--- config.mk ---
export PLATFORM = ihp-sg13g2
export DESIGN_NAME = axi_wdrop_bresp_flat
export DESIGN_NICKNAME = d
export VERILOG_FILES = /design/src/rtl/axi_wdrop_bresp_pkg.sv /design/src/rtl/axi_wdrop_bresp_if.sv /design/src/rtl/axi_wdrop_bresp_fifo.sv /design/src/rtl/axi_wdrop_bresp.sv /design/src/flat_wrapper.sv
export SDC_FILE = /design/constraint.sdc
export NUM_CORES = 1
export LEC_CHECK = 0
export ABC_AREA = 1
export BUFFER_PORTS_ARGS = -buffer_cell sg13g2_buf_4
export CORE_MARGIN = 24
export CORE_UTILIZATION = 45
export DETAILED_ROUTE_END_ITERATION = 6
export PLACE_DENSITY = 0.77
export SYNTH_ARGS = -nofsm -noshare
export SYNTH_HDL_FRONTEND = slang
export SYNTH_SLANG_ARGS = --single-unit
--- constraint.sdc ---
create_clock -name Clk_CI -period 3.9 [get_ports Clk_CI]
set_input_delay 0.195 -clock Clk_CI [delete_from_list [all_inputs] [get_ports Clk_CI]]
set_output_delay 0.195 -clock Clk_CI [all_outputs]
set_load 0.01 [all_outputs]
--- src/rtl/axi_wdrop_bresp_pkg.sv ---
// Shared types and constants for the write-drop / B-response merge block.
//   RESP_OKAY / RESP_SLVERR : AXI B response codes used by the block
//   ID_W                    : AXI ID width carried in decision entries
//   decision_t              : per-transaction steering decision {drop, id}
//   b_sel_e                 : B-channel arbiter select state
package axi_wdrop_pkg;

    localparam logic [1:0] RESP_OKAY   = 2'b00;
    localparam logic [1:0] RESP_SLVERR = 2'b10;

    // decision_t is sized from this constant; the top's AXI_ID_WIDTH defaults to it.
    localparam int ID_W = 4;

    typedef struct packed {
        logic            drop;
        logic [ID_W-1:0] id;
    } decision_t;

    typedef enum logic [1:0] {
        IDLE = 2'd0,
        MST  = 2'd1,
        DRP  = 2'd2
    } b_sel_e;

endpackage

--- src/rtl/axi_wdrop_bresp_if.sv ---
// AXI W + B channel bundle.
//   master modport : drives W payload/valid and B ready, receives W ready and B payload/valid
//   slave  modport : the mirror image
interface axi_wdrop_bresp_if #(
    parameter int ID_W   = 4,
    parameter int DATA_W = 64,
    parameter int USER_W = 4
);
    logic                w_valid;
    logic                w_ready;
    logic                w_last;
    logic [DATA_W-1:0]   w_data;
    logic [DATA_W/8-1:0] w_strb;
    logic [USER_W-1:0]   w_user;

    logic                b_valid;
    logic                b_ready;
    logic [ID_W-1:0]     b_id;
    logic [1:0]          b_resp;
    logic [USER_W-1:0]   b_user;

    modport master (
        output w_valid, w_last, w_data, w_strb, w_user, b_ready,
        input  w_ready, b_valid, b_id, b_resp, b_user
    );

    modport slave (
        input  w_valid, w_last, w_data, w_strb, w_user, b_ready,
        output w_ready, b_valid, b_id, b_resp, b_user
    );
endinterface

--- src/rtl/axi_wdrop_bresp_fifo.sv ---
// Generic synchronous FIFO (first-word fall-through read port).
//   clk_i/rst_i : clock, asynchronous active-high reset
//   push_i/data_i : write; ignored while full unless a pop happens the same cycle
//   pop_i/data_o  : read; data_o is the current head, pop ignored while empty
//   full_o / count_o : status from the registered occupancy
module wdrop_fifo #(
    parameter type T     = logic,
    parameter int  DEPTH = 4
) (
    input  logic                   clk_i,
    input  logic                   rst_i,
    input  logic                   push_i,
    input  T                       data_i,
    input  logic                   pop_i,
    output T                       data_o,
    output logic                   full_o,
    output logic [$clog2(DEPTH):0] count_o
);
    localparam int AW = $clog2(DEPTH);

    T              mem_q [DEPTH];
    logic [AW-1:0] wr_ptr_q;
    logic [AW-1:0] rd_ptr_q;
    logic [AW:0]   count_q;
    logic          do_push_s;
    logic          do_pop_s;

    assign full_o    = (count_q == (AW+1)'(DEPTH));
    assign count_o   = count_q;
    assign data_o    = mem_q[rd_ptr_q];
    assign do_pop_s  = pop_i && (count_q != '0);
    // A pop frees the slot in the same cycle, so a push into a full FIFO is taken then.
    assign do_push_s = push_i && (!full_o || do_pop_s);

    // Pointer and occupancy registers.
    always_ff @(posedge clk_i or posedge rst_i) begin
        if (rst_i) begin
            wr_ptr_q <= '0;
            rd_ptr_q <= '0;
            count_q  <= '0;
        end else begin
            if (do_push_s) wr_ptr_q <= wr_ptr_q + AW'(1);
            if (do_pop_s)  rd_ptr_q <= rd_ptr_q + AW'(1);
            count_q <= count_q + (AW+1)'(do_push_s) - (AW+1)'(do_pop_s);
        end
    end

    // Storage array; contents are don't-care until written.
    always_ff @(posedge clk_i) begin
        if (do_push_s) mem_q[wr_ptr_q] <= data_i;
    end

endmodule

--- src/rtl/axi_wdrop_bresp.sv ---
// Write-path drop filter and B-response merger behind the RAB translation FSM.
//   Clk_CI, Rst_RI      : clock, asynchronous active-high reset
//   accept_i/drop_i/id_i: per-AW decision pulses and the AW ID
//   full_o              : decision FIFO full (upstream stalls AW)
//   err_overflow_o      : registered pulse, a decision was lost to a full FIFO
//   slv                 : upstream W/B (slave side)
//   mst                 : downstream W/B (master side)
// W beats follow decisions in address order: accepted bursts pass through
// combinationally, dropped bursts are swallowed and queue a SLVERR response
// that is merged with master-port B responses by a locking arbiter.
module axi_wdrop_bresp
    import axi_wdrop_pkg::*;
#(
    parameter int AXI_ID_WIDTH   = ID_W,
    parameter int AXI_DATA_WIDTH = 64,
    parameter int AXI_USER_WIDTH = 4,
    parameter int FIFO_DEPTH     = 4
) (
    input  logic                    Clk_CI,
    input  logic                    Rst_RI,
    input  logic                    accept_i,
    input  logic                    drop_i,
    input  logic [AXI_ID_WIDTH-1:0] id_i,
    output logic                    full_o,
    output logic                    err_overflow_o,
    axi_wdrop_bresp_if.slave        slv,
    axi_wdrop_bresp_if.master       mst
);
    localparam int CW = $clog2(FIFO_DEPTH) + 1;

    decision_t               dec_in_s;
    decision_t               dec_head_s;
    logic                    dec_push_s;
    logic                    dec_pop_s;
    logic                    dec_full_s;
    logic [CW-1:0]           dec_count_s;
    logic                    dec_empty_s;

    logic [AXI_ID_WIDTH-1:0] resp_head_s;
    logic                    resp_push_s;
    logic                    resp_pop_s;
    logic                    resp_full_s;
    logic [CW-1:0]           resp_count_s;
    logic                    resp_empty_s;

    logic                    s_w_ready_s;
    logic                    err_overflow_q;
    b_sel_e                  state_q;
    b_sel_e                  state_d;

    // A simultaneous accept and drop is recorded as a drop.
    assign dec_in_s.drop = drop_i;
    assign dec_in_s.id   = id_i;
    assign dec_push_s    = accept_i | drop_i;
    assign dec_empty_s   = (dec_count_s == '0);
    assign resp_empty_s  = (resp_count_s == '0);
    assign full_o        = dec_full_s;
    assign err_overflow_o = err_overflow_q;

    wdrop_fifo #(.T(decision_t), .DEPTH(FIFO_DEPTH)) u_dec_fifo (
        .clk_i   (Clk_CI),
        .rst_i   (Rst_RI),
        .push_i  (dec_push_s),
        .data_i  (dec_in_s),
        .pop_i   (dec_pop_s),
        .data_o  (dec_head_s),
        .full_o  (dec_full_s),
        .count_o (dec_count_s)
    );

    wdrop_fifo #(.T(logic [AXI_ID_WIDTH-1:0]), .DEPTH(FIFO_DEPTH)) u_resp_fifo (
        .clk_i   (Clk_CI),
        .rst_i   (Rst_RI),
        .push_i  (resp_push_s),
        .data_i  (dec_head_s.id),
        .pop_i   (resp_pop_s),
        .data_o  (resp_head_s),
        .full_o  (resp_full_s),
        .count_o (resp_count_s)
    );

    // W payload always passes through; only valid/ready are steered.
    assign mst.w_data = slv.w_data;
    assign mst.w_strb = slv.w_strb;
    assign mst.w_user = slv.w_user;
    assign mst.w_last = slv.w_last;
    assign slv.w_ready = s_w_ready_s;

    // W steering from the decision FIFO head.
    always_comb begin
        mst.w_valid  = 1'b0;
        s_w_ready_s  = 1'b0;
        dec_pop_s    = 1'b0;
        resp_push_s  = 1'b0;
        if (dec_empty_s) begin
            s_w_ready_s = 1'b0;
        end else if (!dec_head_s.drop) begin
            mst.w_valid = slv.w_valid;
            s_w_ready_s = mst.w_ready;
            dec_pop_s   = slv.w_valid && mst.w_ready && slv.w_last;
        end else begin
            // The last beat of a dropped burst waits for room to queue its SLVERR.
            s_w_ready_s = slv.w_last ? ~resp_full_s : 1'b1;
            dec_pop_s   = slv.w_valid && s_w_ready_s && slv.w_last;
            resp_push_s = dec_pop_s;
        end
    end

    // Overflow flag: a push into a full FIFO that no same-cycle pop rescues.
    always_ff @(posedge Clk_CI or posedge Rst_RI) begin
        if (Rst_RI) err_overflow_q <= 1'b0;
        else        err_overflow_q <= dec_push_s & dec_full_s & ~dec_pop_s;
    end

    // B arbiter select register.
    always_ff @(posedge Clk_CI or posedge Rst_RI) begin
        if (Rst_RI) state_q <= IDLE;
        else        state_q <= state_d;
    end

    // B arbiter next state and output mux; the select holds until handshake.
    always_comb begin
        state_d     = state_q;
        slv.b_valid = 1'b0;
        slv.b_id    = '0;
        slv.b_resp  = RESP_OKAY;
        slv.b_user  = '0;
        mst.b_ready = 1'b0;
        resp_pop_s  = 1'b0;
        case (state_q)
            IDLE: begin
                if (mst.b_valid)        state_d = MST;
                else if (!resp_empty_s) state_d = DRP;
                else                    state_d = IDLE;
            end
            MST: begin
                slv.b_valid = mst.b_valid;
                slv.b_id    = mst.b_id;
                slv.b_resp  = mst.b_resp;
                slv.b_user  = mst.b_user;
                mst.b_ready = slv.b_ready;
                if (mst.b_valid && slv.b_ready) state_d = IDLE;
                else                            state_d = MST;
            end
            DRP: begin
                slv.b_valid = 1'b1;
                slv.b_id    = resp_head_s;
                slv.b_resp  = RESP_SLVERR;
                resp_pop_s  = slv.b_ready;
                if (slv.b_ready) state_d = IDLE;
                else             state_d = DRP;
            end
            default: begin
                state_d = IDLE;
            end
        endcase
    end

endmodule

--- src/flat_wrapper.sv ---
// flat-port wrapper written by rule: the top's interface ports become plain ports
module axi_wdrop_bresp_flat import axi_wdrop_pkg::*;
#(
    parameter int AXI_ID_WIDTH   = ID_W,
    parameter int AXI_DATA_WIDTH = 64,
    parameter int AXI_USER_WIDTH = 4,
    parameter int FIFO_DEPTH     = 4
)
  (Clk_CI, Rst_RI, accept_i, drop_i, id_i, full_o, err_overflow_o, slv_w_valid, slv_w_last, slv_w_data, slv_w_strb, slv_w_user, slv_b_ready, slv_w_ready, slv_b_valid, slv_b_id, slv_b_resp, slv_b_user, mst_w_valid, mst_w_last, mst_w_data, mst_w_strb, mst_w_user, mst_b_ready, mst_w_ready, mst_b_valid, mst_b_id, mst_b_resp, mst_b_user);
  axi_wdrop_bresp_if #(.ID_W(4), .DATA_W(64), .USER_W(4)) slv_i ();
  axi_wdrop_bresp_if #(.ID_W(4), .DATA_W(64), .USER_W(4)) mst_i ();
  input  logic Clk_CI;
  input  logic Rst_RI;
  input  logic accept_i;
  input  logic drop_i;
  input  logic [AXI_ID_WIDTH-1:0] id_i;
  output logic full_o;
  output logic err_overflow_o;
  input wire logic [$bits(slv_i.w_valid)-1:0] slv_w_valid;
  input wire logic [$bits(slv_i.w_last)-1:0] slv_w_last;
  input wire logic [$bits(slv_i.w_data)-1:0] slv_w_data;
  input wire logic [$bits(slv_i.w_strb)-1:0] slv_w_strb;
  input wire logic [$bits(slv_i.w_user)-1:0] slv_w_user;
  input wire logic [$bits(slv_i.b_ready)-1:0] slv_b_ready;
  output wire logic [$bits(slv_i.w_ready)-1:0] slv_w_ready;
  output wire logic [$bits(slv_i.b_valid)-1:0] slv_b_valid;
  output wire logic [$bits(slv_i.b_id)-1:0] slv_b_id;
  output wire logic [$bits(slv_i.b_resp)-1:0] slv_b_resp;
  output wire logic [$bits(slv_i.b_user)-1:0] slv_b_user;
  output wire logic [$bits(mst_i.w_valid)-1:0] mst_w_valid;
  output wire logic [$bits(mst_i.w_last)-1:0] mst_w_last;
  output wire logic [$bits(mst_i.w_data)-1:0] mst_w_data;
  output wire logic [$bits(mst_i.w_strb)-1:0] mst_w_strb;
  output wire logic [$bits(mst_i.w_user)-1:0] mst_w_user;
  output wire logic [$bits(mst_i.b_ready)-1:0] mst_b_ready;
  input wire logic [$bits(mst_i.w_ready)-1:0] mst_w_ready;
  input wire logic [$bits(mst_i.b_valid)-1:0] mst_b_valid;
  input wire logic [$bits(mst_i.b_id)-1:0] mst_b_id;
  input wire logic [$bits(mst_i.b_resp)-1:0] mst_b_resp;
  input wire logic [$bits(mst_i.b_user)-1:0] mst_b_user;
  assign slv_i.w_valid = slv_w_valid;
  assign slv_i.w_last = slv_w_last;
  assign slv_i.w_data = slv_w_data;
  assign slv_i.w_strb = slv_w_strb;
  assign slv_i.w_user = slv_w_user;
  assign slv_i.b_ready = slv_b_ready;
  assign slv_w_ready = slv_i.w_ready;
  assign slv_b_valid = slv_i.b_valid;
  assign slv_b_id = slv_i.b_id;
  assign slv_b_resp = slv_i.b_resp;
  assign slv_b_user = slv_i.b_user;
  assign mst_w_valid = mst_i.w_valid;
  assign mst_w_last = mst_i.w_last;
  assign mst_w_data = mst_i.w_data;
  assign mst_w_strb = mst_i.w_strb;
  assign mst_w_user = mst_i.w_user;
  assign mst_b_ready = mst_i.b_ready;
  assign mst_i.w_ready = mst_w_ready;
  assign mst_i.b_valid = mst_b_valid;
  assign mst_i.b_id = mst_b_id;
  assign mst_i.b_resp = mst_b_resp;
  assign mst_i.b_user = mst_b_user;
  axi_wdrop_bresp #(.AXI_ID_WIDTH(AXI_ID_WIDTH), .AXI_DATA_WIDTH(AXI_DATA_WIDTH), .AXI_USER_WIDTH(AXI_USER_WIDTH), .FIFO_DEPTH(FIFO_DEPTH)) u_core (.Clk_CI(Clk_CI), .Rst_RI(Rst_RI), .accept_i(accept_i), .drop_i(drop_i), .id_i(id_i), .full_o(full_o), .err_overflow_o(err_overflow_o), .slv(slv_i), .mst(mst_i));
endmodule
==> results of run 1 <==
## per-stage QoR
stage	cell area, um2	hold WS [ns]	utilization, %	power [uW]	instances
4_1_cts	5760	0.160	49.9	2090	385
2_1_floorplan	5600	0.268	-	1690	406
3_5_place_dp	5610	0.283	48.6	1890	373
6_report	5760	0.174	49.9	2080	385
3_3_place_gp	5610	0.280	48.6	1860	373
5_1_grt	5760	0.157	49.9	2210	385
## synth_stat cells (2+ instances only)
library cell	n
nand2_2	7
mux2_1	8
a21oi_1	20
a21o_1	2
a22oi_1	4
nand2_1	52
buf_1	80
o21ai_1	43
nand3_1	15
nor2_1	6
dfrbpq_1	53
xor2_1	4
xnor2_1	12
nor2b_1	9
buf_2	2
nor2_2	4
nor3_1	3
inv_1	35
buf_8	2
## routing by layer
metal   vias to the layer above  part of all wire [%]  GRT usage [%]
Metal1                     1143                     -              -
Metal2                      988                    53           11.8
Metal3                       38                    46           8.17
Metal4                        0                   1.1         0.0937
Metal5                        -                     0              0
## power by group through the flow
stage	registers [uW]	clock network, uW	logic, uW
floorplan	1170	0	521
global placement	1200	0	659
detailed placement	1210	0	684
CTS	1200	207	689
global route	1220	225	772
finish	1190	200	683
## path summary, 6_finish.rpt
check / slack (ns) / startpoint / end / cells past startpoint
max: 2.40 / u_core.u_dec_fifo.rd_ptr_q[1]$_DFFE_PP0P_ / u_core.u_dec_fifo.mem_q[1][1]$_DFFE_PP_ / 11
max in group asynchronous: 3.36 / Rst_RI / u_core.u_resp_fifo.wr_ptr_q[0]$_DFFE_PP0P_ / 3
min in group asynchronous: 0.29 / Rst_RI / u_core.u_resp_fifo.count_o[0]$_DFF_PP0_ / 2
min: 0.17 / mst_b_valid / u_core.state_q[1]$_DFF_PP0_ / 3
min reg2reg: 0.30 / u_core.u_dec_fifo.mem_q[1][4]$_DFFE_PP_ / u_core.u_dec_fifo.mem_q[1][4]$_DFFE_PP_ / 2
max reg2reg: 2.40 / u_core.u_dec_fifo.rd_ptr_q[1]$_DFFE_PP0P_ / u_core.u_dec_fifo.mem_q[1][1]$_DFFE_PP_ / 11
## layout make-up
cell class | instances | share of cell area [%]
flip-flops and latches | 53 | 45.1
multi-input cells | 196 | 32.8
repair buffers | 51 | 11.3
tie cells | 36 | 4.54
inverters | 37 | 3.63
clock buffers | 9 | 2.27
clock inverters | 3 | 0.284
## worst min-delay path, delay by kind of cell
kind	cells	cell delay, ns
and+or+nand+nor	1	0.04
AOI/OAI and AO/OA	1	0.08
buffers and inverters	1	0.07
## cells by family (layout without fill, tap and decap cells)
kind of cell / Yosys count / count (layout) / share of synthesized area [%]
AOI/OAI and AO/OA: 70 / 70 / 12.2
xor gates and xnor gates: 16 / 16 / 4.34
buffers and inverters: 121 / 100 / 16.0
DFF: 53 / 53 / 48.6
muxes: 8 / 8 / 2.71
other: 1 / 36 / 0.136
and+or+nand+nor: 102 / 102 / 16.0
## sequential cells by signal, indices dropped and copies added, names as in the netlist
name and flops:
u_core.u_resp_fifo.wr_ptr_q 2, u_core.u_dec_fifo.count_o 3, u_core.u_dec_fifo.mem_q 20, u_core.u_dec_fifo.wr_ptr_q 2, u_core.u_resp_fifo.count_o 3, u_core.state_q 2, u_core.u_dec_fifo.rd_ptr_q 2, u_core.err_overflow_o 1
u_core.u_resp_fifo.rd_ptr_q 2, u_core.u_resp_fifo.mem_q 16
## cell usage in the layout (no fill, tap or decap), types with 2 or more instances in the layout
cell and n:
buf_1 12, xor2_1 4, a21oi_1 20, nor2_2 4, xnor2_1 12, inv_1 38, tiehi 36, mux2_1 8
nor2b_1 9, a21o_1 2, nor2_1 6, o21ai_1 43, buf_4 48, nand3_1 15, a22oi_1 4, dfrbpq_1 53
nor3_1 3, nand2_1 52, nand2_2 7
==> results.md, run 1 <==
Clock network:
- The clock drives 53 sinks.
- The number of levels the H-tree was split into is 3.
- Clock-pin slew was measured on the worst setup and hold paths at 0.05 ns.
- The post-cts repair resize count is 0.
- After clock tree synthesis, the flow added hold-fix buffers numbering 0.
- TritonCTS created 9 clock buffers.
- The CTS tree is built.
- CTS placed an instance of buf_4 at the clock tree root.
- The later pin in the worst-skew pair is clocked with a latency of 0.23 ns.
- After clock tree synthesis, the setup repair step added 0 buffers.
- The longest clock path from root to sink contains 2 buffers.

Yosys:
- Summing every instance area after synthesis gives 5350 um2.
- The number of distinct library cell variants in the gate-level netlist after synthesis is 29.
- The most used flip-flop cell after synthesis is dfrbpq_1.
- The average instance in the mapped netlist occupies 14.4 um2.
- Sequential cells were found to cover 48.6% of the synthesized design area.
- The count of state elements after synthesis is 53.
- Summed over its instances, the top area cell type makes up 48.6% of the synthesized netlist area.
- The number of warnings printed during yosys synthesis is 1.
- In the post-synthesis netlist, the biggest area contributors are dfrbpq_1, buf_1, o21ai_1, nand2_1, inv_1.
- Synthesis produced a netlist whose cell count is 371.
- The largest area contributor in the synthesized netlist is dfrbpq_1.

Critical path:
- The critical-path cell with the highest stage delay is dfrbpq_1.
- The cell repeated most along the worst path is nand2_2.
- STA classifies the critical path startpoint as a flip-flop.
- At the worst endpoint, the required time is 4.00 ns.
- For this run, the slowest stage of the critical path takes 0.23 ns.
- The kind of cell with the highest combined delay along the critical path is simple AND/OR/NAND/NOR gates.
- The worst setup path is captured at a flip-flop.
- Walking the worst path, the cells encountered are inv_2 -> nand3_1 -> nand2_2 -> nand2_2 -> nand2_2 -> nand2_2 -> a21oi_2 -> and2_2 -> nand2_2 -> buf_1 -> o21ai_1.
- The largest fanout on the critical path is 8.
- The critical path contains buffers and inverters numbering 2 combined.
- The arrival time at the worst endpoint is 1.60 ns.
- The worst setup path category is flip-flop to flip-flop.

Die:
- Once the floorplan was initialized, standard cells occupied 46.4% of the core.
- During I/O placement, the number of pins put on the boundary was 192.
- The y dimension of the die is 157 um.
- The number of tap cells inserted is 0.
- The floorplan has 28 rows.
- The floorplan step defined a die boundary enclosing 24700 um2.
- Measured along the x axis, the die boundary spans 157 um.
- The area of the core is 11500 um2.

STA:
- The achievable clock frequency is 666 MHz.
- The minimum clock period after layout is 1.50 ns.
- The final count of pins violating max slew was 0.
- For the pin with the worst max-slew slack, the measured transition is 0.294 ns.
- The final hold violation count is 0.
- For the final routed database, the setup TNS stands at 0 ns.
- The count of endpoints failing setup in the final report is 0.
- The worst slew margin relative to its limit is 88.3%.
- The slack of the critical path is 2.40 ns.
- After layout, the worst path uses 38.5% of the clock period.
- Setup repair after global routing left no endpoint under its margin.
- The max-fanout violation count is 0.
- Clock skew on the completed layout was measured at 0.00503 ns.

Global routing:
- The initial antenna violation count was 0.
- The pin count of the biggest net entering global routing is 9.
- Global routing used 4.91% of the available tracks across all layers.
- The total overflow left after global routing is 0.
- The wire length of the first global-routing pass is 13600 um.
- The number of global-route vias before repair was 2214.

Detailed routing:
- Dividing the detail-routed wire length by the instance count gives 22.3 um.
- Summed over all nets, wire length on Metal3 after detailed routing comes to 3980 um.
- The Metal2 wire length is 4500 um.
- The final routed wirelength across all metal layers is 8580 um.
- Summed over all nets, wire length on Metal4 after detailed routing comes to 91 um.
- The count of routing violations after the opening detailed-route iteration is 91.
- The number of routed nets with antenna violations is 0.
- The post-detailed-route DRC marker count is 0.
- The detail-routed via count per cell is 5.63.
- The detailed-routing iteration count for the pre-antenna-repair pass is 4.
- The via count of the routed design is 2169.

Power:
- The share of total power in sequential cells is 57.5%.
- IR analysis of the VDD net gives a maximum drop of 4.52 mV.
- The standby leakage power is 0.388 uW.
- The clock network accounts for 9.6% of the total power.
- The total net switching power is 598 uW.
- Combinational cells account for 32.9% of the total power.
- The ratio of total power to cell area is 361 nW/um2.
- The net switching share of the total power is 28.8%.
- Cell internal power was estimated by the tool at 1480 uW.

Final layout:
- Across the whole layout, storage elements account for 2600 um2.
- The fill cell total of the finished layout is 684.
- The number of antenna diodes in the final layout is 0.
- From synthesis to final layout, the design area changed by 7.63%.
- After the last flow step, the layout net total stands at 483.
- The multi-input combinational cell area is 1890 um2.
- In the final layout, the share of cells above drive strength 1 is 16.9%.

Placed design:
- The count of buffers inserted at the top-level ports is 39.
- The congestion estimate from routability-driven global placement came to 0.527.
- OpenSTA, run right after detailed placement, puts the worst setup slack at 2.43 ns.
- Detailed placement ended at an HPWL of 7010 um.

Job:
- The number of max-cap violations is 0.

Run status:
- The flow ran to the end, and the final reports show no timing, DRC or antenna violations.

Min path:
- The min-delay analysis places its worst path in the category input port to flip-flop.
No activity file was read; power rests on OpenSTA's default activity.
==> inputs of run 2 (changes only) <==
Settings changed: CORE_UTILIZATION 45 to 42, PLACE_DENSITY 0.77 to 0.75.
Clock period 3.9 ns to 1.2 ns, I/O delays scaled along.
==> results.md, run 2 (same netlist as run 1, synthesis figures left out) <==
STA:
- The final hold violation count is 0.
- The tightest hold path in the finished design has a slack of 0.0380 ns.
- The slack of the critical path is -0.0749 ns.
- The final setup skew is 0.00625 ns.
- At the pin with the least slew margin, the transition time is 0.271 ns.
- The period utilization is 106%.
- The max-fanout violation count is 0.
- The final count of pins violating max slew is 0.
- Static timing analysis puts the maximum clock frequency at 784 MHz.
- The minimum clock period after layout is 1.27 ns.
- After routing, the total negative slack on setup checks comes to -0.957 ns.
- Setup violations remaining at the end of the flow were counted as 25.
- Setup repair after global routing could not meet its margin everywhere.
- The worst slew margin relative to its limit is 89.2%.

Clock network:
- After clock tree synthesis, the clock-pin slew on the worst setup and hold paths is 0.05 ns.
- The buffer levels on the longest clock path is 2.
- The cell chosen for the clock root is buf_4.
- The sink count of the clock tree is 53.
- In this run the number of H-tree levels came out at 3.
- The CTS tree is built.
- At the later pin of the worst-skew pair, clock insertion delay measures 0.24 ns.
- The total clock buffers created by CTS is 9.

Placed design:
- The cell total after placement is 401.
- The HPWL after detailed placement is 7330 um.
- In this run the tool buffered the top-level ports with 39 buffer cells.
- Routability-driven placement finished with a final weighted congestion of 0.543.

Critical path:
- The cell repeated most along the worst path is nand2_2.
- The biggest cell delay along the critical path is 0.22 ns.
- The worst setup path is captured at a flip-flop.
- STA puts the critical path data arrival time at 1.38 ns.
- The launching point of the worst reg2reg path is u_core.u_dec_fifo.rd_ptr_q[0]$_DFFE_PP0P_.
- The signal on the critical path passes through inv_4 -> nand2_2 -> nand3_1 -> nand2_2 -> nand2_2 -> nand2_2 -> nand2_2 -> a21oi_2 -> and2_2 -> nand2_2 -> buf_8 -> o21ai_1.
- Along the worst path, the maximum fanout reaches 8.
- The largest individual stage delay along the critical path comes from the cell dfrbpq_2.
- The required time of the critical path is 1.31 ns.
- Tracing the worst setup path back leads to its startpoint at u_core.u_dec_fifo.rd_ptr_q[0]$_DFFE_PP0P_.
- The worst setup path category is flip-flop to flip-flop.
- The critical path startpoint category is a flip-flop.

Final layout:
- The area growth from synthesis to layout is 16.8%.
- The final standard cell utilization of the core is 50.5%.
- The footprint of the flip-flops and latches is 2600 um2.
- The largest register by flop count is u_core.u_dec_fifo.mem_q.
- In the layout the commonest cells are dfrbpq_1, buf_4, buf_1, nand2_1, o21ai_1.
- The multi-input combinational cells in the finished layout cover a total of 1930 um2.
- The fill cell total of the finished layout is 728.
- After the last flow step, the layout net total stands at 530.
- The number of flip-flops in the largest register is 20.
- The repair_antennas step left the layout with diodes totalling 0.
- The largest registers in the layout are u_core.u_dec_fifo.mem_q (20), u_core.u_resp_fifo.mem_q (16).
- The most common cell after layout, fill and taps aside is dfrbpq_1.
- After the flow finishes, the layout carries non-filler instances totaling 436.
- The share of cells above drive strength 1 is 21.8%.

Run status:
- The checks that failed: negative setup slack.
- The flow ran to the end, but the final reports show violations.

Global routing:
- The Metal4 usage in global routing is 0.139%.
- The fraction of Metal2 tracks used by global routing is 11.5%.
- The pin count of the biggest net entering global routing is 9.
- The final global-route overflow total is 0.
- The wire length of the first global-routing pass is 14200 um.
- The initial antenna violation count is 0.
- The number of global-route vias before repair is 2385.
- The Metal3 layer usage reported by global route is 7.75%.
- The most used routing layer is Metal2.
- Across every metal layer, demand over resource in global routing totals 4.74%.

Power:
- The part of the power in the clock network is 9.7%.
- The completed layout was analyzed and its total power is 7280 uW.
- The share of total power in combinational logic is 37.5%.
- In this run, flip-flops and latches consume 52.7% of the power.
- The standby leakage power is 0.415 uW.
- The internal power is 5170 uW.
- For this design the ratio of total power to cell area is 1170 nW/um2.
- Net switching is 28.9% of the power.
- The total net switching power is 2100 uW.
- The peak supply drop is 18.9 mV.

Job:
- Max-cap violations in this run came to 0.

Die:
- The total area inside the core boundary comes to 12400 um2.
- The initial core utilization is 43.2%.
- The flow inserted 0 tap cells.
- The placement row count is 29.
- In this run the vertical extent of the chip is 161 um.
- The floorplan step set the die width to 161 um.
- The number of I/O pins is 192.
- The floorplan die area is 25900 um2.

Min path:
- The worst hold path begins at mst_b_valid.
- The path class of the tightest hold or removal check is input port to flip-flop.

Detailed routing:
- Dividing the detail-routed via count by the number of cells gives 5.37.
- The detailed-routing iteration count for the pre-antenna-repair pass is 4.
- The via count of the routed design is 2342.
- The number of routed nets with antenna violations is 0.
- The post-detailed-route DRC marker count is 0.
- Wires add up to 9270 um.
- Dividing the detail-routed wire length by the instance count gives 21.3 um.
- In this run, the number of DRC markers left after iteration 0 of detailed routing was 92.
-- run 2: path summary, 6_finish.rpt --
path | depth (start not counted) | slack, ns | end
min reg2reg | 2 | 0.29 | u_core.u_dec_fifo.mem_q[1][0]$_DFFE_PP_
min | 3 | 0.04 | u_core.state_q[1]$_DFF_PP0_
max reg2reg | 12 | -0.07 | u_core.u_dec_fifo.mem_q[1][2]$_DFFE_PP_
max in group asynchronous | 3 | 0.71 | u_core.u_resp_fifo.rd_ptr_q[1]$_DFFE_PP0P_
min in group asynchronous | 2 | 0.18 | u_core.u_resp_fifo.count_o[2]$_DFF_PP0_
max | 12 | -0.07 | u_core.u_dec_fifo.mem_q[1][2]$_DFFE_PP_
-- run 2: power groups by stage --
stage / logic, uW / registers, uW / clock network [uW]
final: 2730 / 3840 / 708
after global routing: 3060 / 3900 / 790
after CTS: 2600 / 3830 / 732
after detailed placement: 2470 / 3870 / 0
after global placement: 2400 / 3850 / 0
after floorplan: 1690 / 3810 / 0
-- run 2: metrics by stage --
stage / worst slack [ns] / instance area (um2)
3_3_place_gp: -0.0272 / 5850
5_1_grt: -0.199 / 6240
3_5_place_dp: -0.0529 / 5850
6_report: -0.0749 / 6240
2_1_floorplan: -0.0284 / 5610
4_1_cts: -0.0426 / 6130
-- run 2: worst max-delay path, delay by kind of cell (launching register included) --
| kind | cells | cell delay [ns] |
|---|---|---|
| DFF | 1 | 0.22 |
| and+or+nand+nor | 8 | 0.61 |
| buffers and inverters | 2 | 0.13 |
| AOI/OAI and AO/OA | 2 | 0.18 |
-- run 2: per-layer routing --
metal   part of all wire (%)  vias up  routed length [um]
Metal1                     -     1242                   -
Metal2                    54     1064                5010
Metal3                    44       36                4100
Metal4                   1.7        0                 161
Metal5                     0        -                   0
-- run 2: repair_timing --
| action | in CTS | in global routing |
|---|---|---|
| setup endpoints to repair | 22 | 53 |
| setup buffers | 13 | 8 |
| gates resized for setup | 3 | 21 |
| pin swaps | 5 | 7 |
| hold buffers | 0 | 0 |
| hold endpoints to repair | 0 | 0 |
-- run 2: layout make-up --
| cell class | instances | share of cell area (%) |
|---|---|---|
| multi-input cells | 196 | 31.0 |
| tie cells | 36 | 4.18 |
| inverters | 37 | 3.37 |
| clock inverters | 3 | 0.262 |
| clock buffers | 13 | 2.56 |
| repair buffers | 98 | 17.0 |
| flip-flops and latches | 53 | 41.6 |
==> inputs of run 3 (changes only) <==
Settings changed: CTS_BUF_LIST set to sg13g2_buf_16.
==> results.md, run 3 (same netlist as run 1, synthesis figures left out) <==
Clock network:
- TritonCTS built the clock tree.
- The cell chosen for the clock root is buf_16.
- The clock drives 53 sinks.
- The buffer levels on the longest clock path is 2.
- The number of levels the H-tree was split into is 3.
- The post-cts hold buffer count is 0.
- The later-pin clock latency in the skew report is 0.16 ns.
- Clock-pin slew was measured on the worst setup and hold paths at 0.02 ns.
- The total clock buffers created by CTS is 9.

Detailed routing:
- After detailed routing, the average wire length per cell comes to 21.7 um.
- The detailed router finished its first iteration with 110 violations.
- Across all layers, the routed design uses 2373 vias.
- For this run, design rule violations remaining after detail routing come to 0.
- The final routed wirelength across all metal layers is 9450 um.
- The detail-routed via count per cell is 5.44.
- The pre-antenna-repair detailed-routing pass consisted of 4 iterations.
- The number of routed nets with antenna violations is 0.

Run status:
- The flow ran to the end, but the final reports show violations.
- The final reports fail on negative setup slack.

Die:
- The number of I/O pins is 192.
- From bottom edge to top edge, the die measures 161 um.
- For this floorplan the total number of well-tap instances is 0.
- The initialized floorplan defines 29 standard-cell rows.
- Measured along the x axis, the die boundary spans 161 um.
- For this configuration, the core starts out at a cell density of 43.2%.
- The floorplan step defined a core boundary enclosing 12400 um2.
- The floorplan die area is 25900 um2.

STA:
- The final hold violation count came to 0.
- The max-fanout violation count is 0.
- The count of endpoints failing setup in the final report is 30.
- The hold slack is 0.111 ns.
- The minimum clock period after layout is 1.27 ns.
- In this run the tightest slew margin relative to its limit is 90.2%.
- The final count of pins violating max slew is 0.
- Of the available clock period, the critical path in the final layout requires 106%.
- Clock skew on the completed layout was measured at 0.00417 ns.
- The achievable clock frequency is 787 MHz.
- For the pin with the worst max-slew slack, the measured transition is 0.245 ns.
- The slack of the critical path is -0.0706 ns.
- Setup repair after global routing could not meet its margin everywhere.

Global routing:
- Global routing used 4.92% of the available tracks.
- The number of global-route vias before repair was 2415.
- The initial antenna violation count is 0.
- The final global-route overflow total is 0.
- The first global-routing pass estimated 14700 um of wire.
- The pin count of the biggest net entering global routing is 9.

Final layout:
- The final standard cell utilization of the core is 52.5%.
- The finished cells cover 6490 um2.
- The largest register by flop count is u_core.u_dec_fifo.mem_q.
- The repair_antennas step left the layout with diodes totalling 0.
- The post-route netlist has 20.4% of its cells at a drive strength greater than 1.
- The most common cell after layout, fill and taps aside is dfrbpq_1.
- In the layout the commonest cells are dfrbpq_1, buf_1, nand2_1, o21ai_1.
- The largest registers in the layout are u_core.u_dec_fifo.mem_q (20), u_core.u_resp_fifo.mem_q (16).
- The area added between synthesis and finish is 21.4%.
- The final layout contains 530 nets.
- The register with the most flip-flops in the layout has 20 of them.

Power:
- In this run the power density over the cells is 1250 nW/um2.
- For this design the static power due to leakage is 0.410 uW.
- The worst-case IR drop observed on VDD is 24.6 mV.

Critical path:
- STA classifies the critical path startpoint as a flip-flop.
- The largest fanout on the critical path is 8.
- The worst setup path is captured at a flip-flop.
- The worst setup path category is flip-flop to flip-flop.
- The worst register-to-register path has a setup slack of -0.07 ns.
- At the worst endpoint, the arrival time is 1.30 ns.
- STA puts the critical path data required time at 1.23 ns.

Job:
- Max-cap violations in this run came to 0.

Min path:
- The tightest min-delay check is of the input port to flip-flop type.

Placed design:
- Input and output buffers added on the ports amount to 39.
- The placed instances occupy a cell area of 5850 um2.
- Detailed placement finished with a half-perimeter wire length of 7330 um.
- At the end of routability-driven placement, the weighted congestion stood at 0.543.
==> run 3: path summary, 6_finish.rpt <==
check                      depth (start not counted)                                       from                                    endpoint
max                                               12  u_core.u_dec_fifo.rd_ptr_q[0]$_DFFE_PP0P_     u_core.u_dec_fifo.mem_q[1][2]$_DFFE_PP_
min in group asynchronous                          2                                     Rst_RI     u_core.u_resp_fifo.count_o[2]$_DFF_PP0_
min reg2reg                                        2    u_core.u_dec_fifo.mem_q[1][0]$_DFFE_PP_     u_core.u_dec_fifo.mem_q[1][0]$_DFFE_PP_
max reg2reg                                       12  u_core.u_dec_fifo.rd_ptr_q[0]$_DFFE_PP0P_     u_core.u_dec_fifo.mem_q[1][2]$_DFFE_PP_
max in group asynchronous                          3                                     Rst_RI  u_core.u_resp_fifo.rd_ptr_q[1]$_DFFE_PP0P_
min                                                3                                mst_b_valid                 u_core.state_q[1]$_DFF_PP0_
==> run 3: area by class of cell <==
| cell class | instances | area (um2) |
|---|---|---|
| inverter | 37 | 209 |
| clock buffer | 9 | 408 |
| multi-input combinational | 196 | 1930 |
| timing repair buffer | 98 | 1050 |
| tie | 36 | 261 |
| clock inverter | 7 | 38.1 |
| fill | 698 | 5870 |
| sequential | 53 | 2600 |
==> run 3: timing repair <==
action,4_1_cts,5_1_grt
setup buffers,13,10
setup endpoints to repair,25,46
pin swaps,6,13
gates cloned,0,0
hold endpoints to repair,0,0
gates resized for setup,4,14
==> run 3: through the flow <==
stage	power (uW)	setup slack [ns]	setup TNS (ns)	cells
after CTS	8120	-0.0335	-0.198	430
after global placement	6240	-0.0272	-0.151	401
after detailed placement	6330	-0.0529	-0.537	401
final	8130	-0.0706	-0.977	436
after global routing	8640	-0.175	-4.63	436
after floorplan	5500	-0.0284	-0.303	406
==> run 3: power breakdown <==
group	internal [uW]	switching, uW
clock network	1110	523
registers	3560	288
logic	1240	1410
total	5910	2220
==> run 3: worst max-delay path, cell delays in order, from the launching register on <==
cell and delay (ns):
dfrbpq_2 0.21, inv_4 0.04, nand2_2 0.03, nand3_1 0.13
nand2_2 0.07, nand2_2 0.05, nand2_2 0.05, nand2_2 0.06
a21oi_2 0.10, and2_2 0.15, nand2_2 0.07, buf_8 0.09
o21ai_1 0.08
==> run 3: layer usage <==
metal   routed length, um  up-vias  part of all wire [%]  track usage (%)
Metal5                  0        -                     0                0
Metal4                292        0                   3.1            0.279
Metal3               4170       49                    44             7.80
Metal2               4990     1081                    53             12.1
Metal1                  -     1243                     -                -
